$ cat config.mk
export PLATFORM = asap7
export DESIGN_NAME = digit_store
export DESIGN_NICKNAME = d
export VERILOG_FILES = /design/src/rtl/digit_store_pkg.sv /design/src/rtl/digit_store_shift_reg.sv /design/src/rtl/digit_store.sv
export SDC_FILE = /design/constraint.sdc
export NUM_CORES = 1
export LEC_CHECK = 0
export BUFFER_PORTS_ARGS = -buffer_cell BUFx2_ASAP7_75t_R
export CELL_PAD_IN_SITES_DETAIL_PLACEMENT = 1
export CELL_PAD_IN_SITES_GLOBAL_PLACEMENT = 2
export CORE_MARGIN = 0.75
export CORE_UTILIZATION = 20
export CORNER = BC
export CTS_CLUSTER_DIAMETER = 30
export DETAILED_ROUTE_END_ITERATION = 8
export PLACE_DENSITY = 0.71
export SYNTH_ARGS = -nofsm -noshare
export SYNTH_HDL_FRONTEND = slang
export SYNTH_HIERARCHICAL = 1
export SYNTH_MINIMUM_KEEP_SIZE = 0
export SYNTH_SLANG_ARGS = --single-unit
$ cat constraint.sdc
# times in ps, capacitances in fF
create_clock -name clk -period 95 [get_ports clk]
set_input_delay 14.25 -clock clk [delete_from_list [all_inputs] [get_ports clk]]
set_output_delay 14.25 -clock clk [all_outputs]
set_load 0.5 [all_outputs]
$ cat src/rtl/digit_store_pkg.sv
// Shared definitions for the snake-board digit cell: digit width, shift
// direction encoding and the fixed-priority direction picker.
package digit_store_pkg;

  localparam int DIGIT_W = 3;

  typedef enum logic [2:0] {
    DIR_NONE  = 3'd0,
    DIR_UP    = 3'd1,
    DIR_DOWN  = 3'd2,
    DIR_LEFT  = 3'd3,
    DIR_RIGHT = 3'd4
  } dir_e;

  // Fixed priority up > down > left > right; losers in the same cycle are ignored.
  function automatic dir_e pick_dir(input logic up, input logic down,
                                    input logic left, input logic right);
    if (up)         return DIR_UP;
    else if (down)  return DIR_DOWN;
    else if (left)  return DIR_LEFT;
    else if (right) return DIR_RIGHT;
    else            return DIR_NONE;
  endfunction

endpackage

$ cat src/rtl/digit_store_shift_reg.sv
// WIDTH-bit digit register: synchronous clear, parallel load, and
// shift-left with zero fill (MSB leaves first). Exposes msb and a nonzero flag.
module digit_shift_reg
  import digit_store_pkg::*;
#(
  parameter int WIDTH = DIGIT_W
) (
  input  logic             clk,
  input  logic             clear,
  input  logic             load,
  input  logic             shift,
  input  logic [WIDTH-1:0] load_value,
  output logic             msb,
  output logic             nonzero
);

  logic [WIDTH-1:0] digit;

  // NOTE: sequential state uses non-blocking assignments so every register
  // samples the pre-edge values, independent of process ordering.
  always_ff @(posedge clk) begin
    if (clear)      digit <= '0;
    else if (load)  digit <= load_value;
    else if (shift) digit <= {digit[WIDTH-2:0], 1'b0};
  end

  assign msb     = digit[WIDTH-1];
  assign nonzero = |digit;

endmodule

$ cat src/rtl/digit_store.sv
// One snake-board cell: stores a digit, loads it from user_input and streams
// it MSB-first toward the single highest-priority requesting neighbour.
module digit_store
  import digit_store_pkg::*;
#(
  parameter int WIDTH = DIGIT_W
) (
  input  logic             clk,
  input  logic             reset,
  input  logic             set,
  input  logic             up_shift,
  input  logic             down_shift,
  input  logic             left_shift,
  input  logic             right_shift,
  input  logic [WIDTH-1:0] user_input,
  output logic             out_up,
  output logic             out_down,
  output logic             out_left,
  output logic             out_right,
  output logic             data_out
);

  dir_e dir;
  logic msb;
  logic shift_req;

  assign dir       = pick_dir(up_shift, down_shift, left_shift, right_shift);
  assign shift_req = (dir != DIR_NONE);

  // Reset and load precedence over shifting lives inside the register.
  digit_shift_reg #(.WIDTH(WIDTH)) u_reg (
    .clk       (clk),
    .clear     (reset),
    .load      (set),
    .shift     (shift_req),
    .load_value(user_input),
    .msb       (msb),
    .nonzero   (data_out)
  );

  // NOTE: every output gets a default before the case so no latch is inferred
  // on paths where no direction is selected.
  always_comb begin
    out_up    = 1'b0;
    out_down  = 1'b0;
    out_left  = 1'b0;
    out_right = 1'b0;
    if (!reset && !set) begin
      unique case (dir)
        DIR_UP:    out_up    = msb;
        DIR_DOWN:  out_down  = msb;
        DIR_LEFT:  out_left  = msb;
        DIR_RIGHT: out_right = msb;
        default:   ;
      endcase
    end
  end

endmodule

; ---- Yosys cells after proc, flatten, opt, wreduce, memory -nomap -nowiden
; Index checks and enable logic that the tools add are counted.
[classes]
eq_ne = 4
muxes = 14
reduce_logical = 6
[op_table]
columns = op, n
row1 = two-way mux 3 bit, 6
row2 = two-way mux 1 bit, 8
row3 = "== test 3 x 2 -> 1 bit, second input constant", 2
row4 = "== test 3 x 1 -> 1 bit, second input constant", 1
row5 = "== test 3 bit, second input constant", 1
row6 = nonzero test 3 bit, 1
row7 = OR reduction 3 bit, 1
row8 = zero test 1 bit, 2
row9 = nonzero test 2 bit, 1
row10 = logical AND 1 bit, 1
[word_totals]
input_bits = 10
elab_cells = 25
output_inout_bits = 5
reg_bits = 3

; ---- Logic depth before layout (Yosys ltp)
; Gate-level depths: netlist of run 1.
[logic_depth]
depth_word = 7
ltp_mapped = 4
mapped_depth_nobuf = 4

; ---- Modules after synthesis
; Netlist of run 1, hierarchy kept.
[by_module_without_submodules]
columns = mod, seq_area_each_um2, instances, cells_each, area_each_um2
row1 = digit_shift_reg, 0.875, 1, 19, 2.289
row2 = digit_store, 0.000, 1, 10, 0.948

; ---- Worst setup path before layout of run 1
; Ideal clock, no wire load.
[synth_path]
kind = input -> register
start = in right_shift
end = reg u_reg.digit[2]
cell_stages = 4
setup_slack_ps = -8.6
setup_ps = 14.3
t_required_ps = 80.7
n_path_buf = 0
arrival_ps = 89.4
path_cell_list = OR4x2 AND2x2 AO21x1 OAI22x1
[synth_between]
elab_chain_cells = 6
[synth_lines]
columns = item, line_no
row1 = from (decl), digit_store.sv:14  ; input logic right_shift,
row2 = two-way mux 3 bit, digit_store_pkg.sv:21  ; else if (right) return DIR_RIGHT;
row3 = two-way mux 3 bit, digit_store_pkg.sv:20  ; else if (left) return DIR_LEFT;
row4 = two-way mux 3 bit, digit_store_pkg.sv:19  ; else if (down) return DIR_DOWN;
row5 = two-way mux 3 bit, digit_store_pkg.sv:18  ; if (up) return DIR_UP;
row6 = nonzero test 3 bit, digit_store.sv:28  ; assign shift_req = (dir != DIR_NONE);
row7 = nonzero test 2 bit (no line), n/a
row8 = to (signal assigned), digit_store_shift_reg.sv:23  ; else if (load) digit <= load_value;
row9 = to (signal assigned), digit_store_shift_reg.sv:24  ; else if (shift) digit <= {digit[WIDTH-2:0], 1'b0};
row10 = to (decl), digit_store_shift_reg.sv:17  ; logic [WIDTH-1:0] digit;
; No other way between the ends.
; A chain may end at the register's enable or synchronous reset.

; ---- Final worst setup path of run 1
[layout_path]
start = reg u_reg.digit[2]
end = out data_out
[layout_between]
elab_chain_cells = 1
[layout_lines]
columns = item, line_no
row1 = OR reduction 3 bit, digit_store_shift_reg.sv:28  ; assign nonzero = |digit;
row2 = to (decl), digit_store.sv:20  ; output logic data_out
; No other way between the ends.

==> results_dict.tcl, run 1 <==
set metrics [dict create \
    reg2reg_from "u_reg/digit[1]" \
    syn_nets 39 \
    start_util_pct 21.4 \
    largest_reg_flops 3 \
    grt.overflow.total 0 \
    powerDensity_nw_per_um2 30300 \
    fin_tns_setup_ps -179 \
    p_leak_nw 3.50 \
    start_kind "flop" \
    p_sw_w 0.0000488 \
    hold_buffers 0 \
    clk_pin_slew_ps 7 \
    crit_chain "BUFx3 -> AND3x1 -> INVx1 -> BUFx3" \
    drc 0 \
    min_period_ps 132 \
    clk_latency_ps 25 \
    setup_violations 7 \
    yosysWarningCount 33 \
    finalHoldViolCount 0 \
    worstPathMaxFanout 2 \
    violations "setup timing" \
    fin_nets 64 \
    synth-seq-cells 3 \
    coreArea_sq_um 15.1 \
    dp_hpwl_um 78.4 \
    antenna_left 0 \
    worst_ir_drop_vdd_uv 3550 \
    dp_cells 76 \
    crit_slowest_cell "DFFHQNx1" \
    worst_pin_slew_ps 22.6 \
    synth.avg_cell_area_sq_um 0.112 \
    crit_arrival_ps 118 \
    postSynthCellCount 29 \
    die_x_um 5.52 \
    post-route-period-util_pct 139 \
    grt_usage_pct 4.31 \
    worst_slack_ps -37.3 \
    seqPwrFrac_pct 29.4 \
    clkPwrFrac_pct 44.6 \
    wire_per_inst_um 1.11 \
    first_global_vias 363 \
    routed_wl_um 90 \
    drive_gt1_share_pct 60.4 \
    clk_path_buf_depth 2 \
    rsz0062_at_grt "true" \
    grt_pass1_wl_um 149 \
    synthTopCellsByArea "DFFHQNx1, OAI22x1, INVx1" \
    slew_headroom_pct 92.9 \
    numPortBuffers 14 \
    cts_buffers 3 \
    outcome "complete, but fails checks" \
    htree_levels 1 \
    root_buffer "BUFx2" \
    drv_cap 0 \
    hold_path_class "input pin to flop" \
    largestRegisters "u_reg/digit: 3 flops" \
    cts.sinks 3 \
    slew_viol_final 0 \
    async_reset_ff_share_pct 0 \
    gp_congestion 0.459 \
    hp-start "user_input[2]" \
    finalPower_w 0.000181 \
    vias 334 \
    finalNonFillerCells 81 \
    clock_skew_ps 0.756 \
    rows 14 \
    antenna_cells 0 \
    routed_via_density 4.12 \
    post-route-util_pct 39.6 \
    synth_top_area_share_pct 27.0 \
    clock.fmax_mhz 7560 \
    ios 15 \
    crit_top_cell "BUFx3" \
    p_int_w 0.000132 \
    ys_types 15 \
    swShare_pct 27.0 \
    top_register "u_reg/digit" \
    ys.flop_type "DFFHQNx1" \
    cts_tree "done" \
    seq_area_frac_synth_pct 27.0 \
    crit_start "u_reg/digit[2]" \
    synth_top_cell_by_area "DFFHQNx1" \
    area_growth_pct 84.7 \
    preCtsSetupSlack_ps -25.6 \
    drtPass1Iterations 2 \
    grt_max_degree 6 \
    synth_area_sq_um 3.24 \
    dieArea_sq_um 30.5 \
    endpoint_kind "output pin" \
    criticalPathCategory "flop to output pin" \
    combPwrFrac_pct 26.0 \
    detail_route.iter0.violations 3 \
    slowest_delay_ps 41 \
    critPathRequiredTime_ps 81 \
    dieHeight_um 5.52 \
]
[power by group through the flow]
| stage | sequential, W | combinational (W) | clock [W] |
|---|---|---|---|
| floorplan | 0.0000538 | 0.0000190 | 0 |
| global placement | 0.0000540 | 0.0000436 | 0 |
| detailed placement | 0.0000541 | 0.0000444 | 0 |
| CTS | 0.0000535 | 0.0000456 | 0.0000816 |
| global route | 0.0000534 | 0.0000496 | 0.0000845 |
| finish | 0.0000532 | 0.0000470 | 0.0000806 |
[placed cells by master, fill, tap and decap left out, types with 2 or more instances in the layout]
cell,netlist,final
AND2x2,2,2
AND4x2,2,2
AND5x1,2,2
AO21x1,2,2
BUFx2,0,13
BUFx3,0,11
DFFHQNx1,3,3
INVx1,6,5
NAND2x1,3,3
OAI22x1,2,2
[cell usage after synthesis (2+ instances only)]
| library cell | n |
|---|---|
| INVx1 | 6 |
| OAI22x1 | 2 |
| AO21x1 | 2 |
| DFFHQNx1 | 3 |
| NAND2x1 | 3 |
| AND4x2 | 2 |
| AND2x2 | 2 |
| AND5x1 | 2 |
[cell type report]
type                            instances  area [sq um]
Clock buffer                            4         0.292
Timing Repair Buffer                   20          1.62
Fill cell                             106          9.13
Multi-Input combinational cell         20          2.10
Sequential cell                         3         0.875
Tap cell                               28         0.816
Inverter                                6         0.277
[critical path, delay by kind of cell (launching register included)]
| family | cells | cell delay (ps) |
|---|---|---|
| flip-flops | 1 | 41 |
| AND/OR/NAND/NOR | 1 | 18 |
| buffers and inverters | 3 | 34 |
[path summary, 6_finish.rpt]
path / to / slack (ps) / depth (start not counted)
setup / recovery: data_out / -37 / 4
hold reg to reg: u_reg/digit[0] / 47 / 2
hold / removal: u_reg/digit[2] / 2 / 3
setup reg to reg: u_reg/digit[2] / -1 / 3
[repair_timing]
item	4_1_cts	5_1_grt
pin swaps	4	3
gates resized for setup	6	0
setup buffers	0	1
setup endpoints to repair	7	7
[routing by layer]
layer	global-route usage (%)	vias to the layer above	wire length (um)
M7	0	-	0
M6	0	0	0
M5	2.79	0	2
M4	2.67	4	12
M3	8.05	18	41
M2	7.85	163	34
M1	-	149	-
[metrics by stage]
step	instance area, sq um	hold slack, ps
2_1_floorplan	3.24	8.98
3_3_place_gp	5.51	28.7
3_5_place_dp	5.51	28.8
4_1_cts	5.89	1.96
5_1_grt	5.98	2.43
6_report	5.98	2.07
[cells by family after synthesis]
logic type	Yosys count	share of synthesized area (%)
buffers and inverters	6	8.11
AOI/OAI and AO/OA	5	18.0
DFF	3	27.0
and+or+nand+nor	15	46.8
Note: power is estimated with default switching activity, not from simulation.
==> run 2: changes to the inputs <==
Settings changed: CORE_AREA set to 0.8 0.8 4.9 5.1, CORE_MARGIN 0.75 to unset, CORE_UTILIZATION 20 to unset, DIE_AREA set to 0 0 5.7 5.9, PLACE_DENSITY 0.71 to 0.67.
Clock period 95 ps to 140 ps, I/O delays scaled along.
==> run 2 against run 1 <==
Effect of this change: the flow still finishes with violations (setup timing); sequential share of layout area rose by 1.3 points; final cell count fell by 4.9%; critical path type unchanged; largest cell class unchanged; non-clock buffer count fell by 6; core utilization fell by 6.1 points; count of clock-buffer cells in the layout did not move; sequential power fell by 32%; largest power group unchanged.
==> results_dict.tcl, run 2 (synthesized netlist as in run 1, its figures left out) <==
set metrics [dict create \
    endpoint_kind "output pin" \
    gp_congestion 0.458 \
    start_util_pct 19.7 \
    finalHoldViolCount 0 \
    violations "setup timing" \
    grt_usage_pct 3.28 \
    clk_path_buf_depth 2 \
    post-route-period-util_pct 101 \
    wire_per_inst_um 1.03 \
    numPortBuffers 14 \
    root_buffer "BUFx2" \
    area.sequential_sq_um 0.875 \
    fin_tns_setup_ps -2.45 \
    drive_gt1_share_pct 55.3 \
    antenna_cells 0 \
    dieArea_sq_um 33.6 \
    slew_headroom_pct 91.5 \
    routed_via_density 4.13 \
    fin_nets 58 \
    antenna_left 0 \
    rows 15 \
    fillers 114 \
    drtPass1Iterations 2 \
    layout_commonest_cell "BUFx2" \
    grt_pass1_wl_um 135 \
    rsz0062_at_grt "true" \
    hold_path_class "input pin to flop" \
    crit_slowest_cell "DFFHQNx1" \
    first_global_vias 356 \
    path_buf_inv 2 \
    powerDensity_nw_per_um2 21000 \
    clk_pin_slew_ps 7 \
    drv_cap 0 \
    routed_wl_um 79 \
    grt_max_degree 7 \
    critPathTopFamily "flip-flops" \
    area_growth_pct 69.8 \
    hold_buffers 0 \
    slew_viol_final 0 \
    criticalPathCategory "flop to output pin" \
    grt.overflow.total 0 \
    dieHeight_um 5.90 \
    layout_common_cells "BUFx2, INVx1, BUFx3" \
    largestRegisters "u_reg/digit: 3 flops" \
    multiInputGateArea_sq_um 2.10 \
    cts_tree "done" \
    crit_arrival_ps 120 \
    clock.fmax_mhz 7080 \
    critPathRequiredTime_ps 119 \
    setup_violations 2 \
    worstPathMaxFanout 4 \
    crit_chain "INVx2 -> AND5x1 -> BUFx3" \
    detail_route.iter0.violations 4 \
    dpl_cell_area_sq_um 5.13 \
    drc 0 \
    slowest_delay_ps 42 \
    cts_setup_buffers 0 \
    htree_levels 1 \
    dp_hpwl_um 69.9 \
    cts_buffers 3 \
    clock_skew_ps 0.433 \
    die_x_um 5.70 \
    ios 15 \
    design_area_sq_um 5.50 \
    cts.sinks 3 \
    coreArea_sq_um 16.4 \
    p_leak_nw 3.04 \
    outcome "complete, but fails checks" \
    largest_reg_flops 3 \
    start_kind "flop" \
    top_register "u_reg/digit" \
    worst_slack_ps -1.26 \
    clk_latency_ps 24 \
    min_period_ps 141 \
    vias 318 \
    worst_pin_slew_ps 27.1 \
    worst_ir_drop_vdd_uv 1800 \
]
[run 2: cell count changes in the layout (fill, tap and decap cells not counted), sizes merged]
cell  before  now
BUF       24   18
[run 2: cell type report]
class / count / share of cell area, %
repair buffers: 14 / 19.6
well taps: 30 / 15.9
clock buffers: 4 / 5.31
inverters: 6 / 5.04
multi-input cells: 20 / 38.2
flip-flops and latches: 3 / 15.9
[run 2: worst paths after layout]
check	from	end	slack, ps	cells past startpoint
setup / recovery	u_reg/digit[2]	out_left	-1	3
hold / removal	user_input[2]	u_reg/digit[2]	10	3
setup reg to reg	u_reg/digit[1]	u_reg/digit[2]	43	3
hold reg to reg	u_reg/digit[0]	u_reg/digit[0]	49	2
[run 2: power breakdown]
group          total (W)  switching (W)  leakage [nW]  internal, W
Combinational  0.0000258      0.0000129          2.38    0.0000129
Clock          0.0000535      0.0000163         0.174    0.0000372
Sequential     0.0000364     0.00000166         0.486    0.0000347
[run 2: worst min-delay path, stage by stage]
cell,delay (ps)
BUFx2,11
NAND2x1,7
OAI22x1,6
[run 2: timing repair]
action | CTS | global route
setup endpoints to repair | 4 | 4
endpoints found under the hold margin | 0 | 0
pin swaps | 2 | 0
gates resized for setup | 3 | 2
[run 2: per-layer routing]
metal | vias up | GRT usage [%] | wire (um)
M5 | 0 | 3.02 | 7
M3 | 19 | 6.71 | 39
M1 | 137 | - | -
M7 | - | 0 | 0
M2 | 152 | 5.27 | 27
M6 | 0 | 0 | 0
M4 | 10 | 1.23 | 5
[run 2: through the flow]
step | hold slack, ps | total power [W] | cells | utilization, % | worst slack (ps)
2_1_floorplan | 15.7 | 0.0000494 | 29 | - | 29.6
3_3_place_gp | 35.9 | 0.0000622 | 73 | 31.3 | 10.6
3_5_place_dp | 36.1 | 0.0000625 | 73 | 31.3 | 10.2
4_1_cts | 9.48 | 0.000116 | 77 | 33.3 | -1.36
5_1_grt | 10.2 | 0.000119 | 77 | 33.5 | -5.41
6_report | 9.58 | 0.000116 | 77 | 33.5 | -1.26
==> run 3: changes to the inputs <==
Settings changed: CORE_AREA 0.8 0.8 4.9 5.1 to 2 2 6.1 6.3, DIE_AREA 0 0 5.7 5.9 to 0 0 8.1 8.3, GPL_ROUTABILITY_DRIVEN set to 0.
==> run 3 against run 2 <==
Effect of this change: the flow still finishes with violations (setup timing); core utilization rose by 0.45 points; via count rose by 3.5%; final cell count did not move; count of clock-buffer cells in the layout is the same; cell area is the same; clock skew rose by 0.35 ps; sequential power about the same; first-iteration DRC count decreased by 100%; clock power increased by 1%; worst setup slack better by 0.39 ps; critical endpoint unchanged.
==> results_dict.tcl, run 3 (synthesized netlist as in run 1, its figures left out) <==
set metrics [dict create \
    fin_tns_setup_ps -1.11 \
    root_buffer "BUFx2" \
    wire_per_inst_um 1.27 \
    coreArea_sq_um 16.2 \
    largest_reg_flops 3 \
    htree_levels 1 \
    drv_cap 0 \
    fin_nets 58 \
    ff2ff_path_depth 3 \
    drtPass1Iterations 1 \
    layout_commonest_cell "BUFx2" \
    start_kind "flop" \
    worst_ir_drop_vdd_uv 1620 \
    p_leak_nw 3.04 \
    routed_via_density 4.27 \
    clk_pin_slew_ps 7 \
    cts_buffers 3 \
    grt_max_degree 7 \
    worst_slack_ps -0.873 \
    clk_path_buf_depth 2 \
    setup_violations 2 \
    grt_pass1_wl_um 157 \
    post-route-util_pct 34.0 \
    numPortBuffers 14 \
    top_register "u_reg/digit" \
    cts_setup_buffers 0 \
    r2r_slack_ps 42 \
    worstPathMaxFanout 4 \
    critPathRequiredTime_ps 119 \
    reg2reg_from "u_reg/digit[0]" \
    dieHeight_um 8.30 \
    min_period_ps 141 \
    reg2reg_to "u_reg/digit[1]" \
    dp_hpwl_um 89.1 \
    criticalPathCategory "flop to output pin" \
    endpoint_kind "output pin" \
    cts_tree "done" \
    outcome "complete, but fails checks" \
    cts.sinks 3 \
    slew_viol_final 0 \
    detail_route.iter0.violations 0 \
    antenna_left 0 \
    min_to "u_reg/digit[2]" \
    antenna_cells 0 \
    hp-start "user_input[2]" \
    dp_cells 73 \
    slew_headroom_pct 91.4 \
    post-route-period-util_pct 101 \
    largestRegisters "u_reg/digit: 3 flops" \
    drive_gt1_share_pct 55.3 \
    die_x_um 8.10 \
    hold_path_class "input pin to flop" \
    powerDensity_nw_per_um2 21200 \
    grt_usage_pct 1.90 \
    area_growth_pct 69.8 \
    hold_buffers 0 \
    crit_arrival_ps 120 \
    grt.overflow.total 0 \
    worst_pin_slew_ps 27.5 \
    rsz0062_at_grt "true" \
    finalNonFillerCells 77 \
    violations "setup timing" \
    vias 329 \
    start_util_pct 20.0 \
    ios 15 \
    routed_wl_um 98 \
    rows 15 \
    first_global_vias 362 \
    finalHoldViolCount 0 \
    drc 0 \
    clock.fmax_mhz 7100 \
    layout_common_cells "BUFx2, INVx1, BUFx3" \
    clk_latency_ps 25 \
    holdWs_ps 9.12 \
    clock_skew_ps 0.787 \
    finalPower_w 0.000116 \
    dieArea_sq_um 67.2 \
    worstHoldPathCells 3 \
]
## run 3: cell counts in the layout (fill, tap and decap cells not counted)
No cell type changed its count.
## run 3: how the worst max path moves through the flow
stage / startpoint / to / slack, ps / depth (start not counted)
2_1_floorplan: right_shift / u_reg/digit[2] / 30 / 4
4_1_cts: u_reg/digit[2] / out_left / -1 / 3
5_1_grt: u_reg/digit[2] / out_left / -3 / 3
3_3_place_gp: up_shift / u_reg/digit[1] / 11 / 5
6_report: u_reg/digit[2] / out_left / -0.9 / 3
3_5_place_dp: up_shift / u_reg/digit[1] / 10 / 5
## run 3: through the flow
step           setup WS, ps  cell area (sq um)
6_report             -0.873               5.50
5_1_grt               -3.45               5.50
4_1_cts               -1.03               5.47
3_5_place_dp           9.77               5.13
3_3_place_gp           10.9               5.13
2_1_floorplan          29.6               3.24
## run 3: timing repair
action	in CTS	in global routing
endpoints found under the setup margin	4	4
pin swaps	2	0
resized for setup	3	2
## run 3: layer usage
metal  GRT usage (%)  vias to the layer above  wire length, um
M5              1.37                        0               11
M1                 -                      137                -
M6                 0                        0                0
M2              2.38                      156               28
M7                 0                        -                0
M4              1.74                       12               11
M3              3.95                       24               46
## run 3: where the power goes
group / total (W) / internal (W) / switching (W)
sequential: 0.0000363 / 0.0000347 / 0.00000164
clock: 0.0000541 / 0.0000372 / 0.0000168
combinational: 0.0000259 / 0.0000129 / 0.0000129
total: 0.000116 / 0.0000849 / 0.0000314
## run 3: worst max-delay path: stages (launching register included)
cell	delay (ps)
DFFHQNx1	42
INVx2	12
AND5x1	27
BUFx3	13
## run 3: final cells by class
type	count	area, sq um
clock buffers	4	0.292
fillers	111	10.7
inverters	6	0.277
multi-input cells	20	2.10
flip-flops and latches	3	0.875
well taps	30	0.875
repair buffers	14	1.08
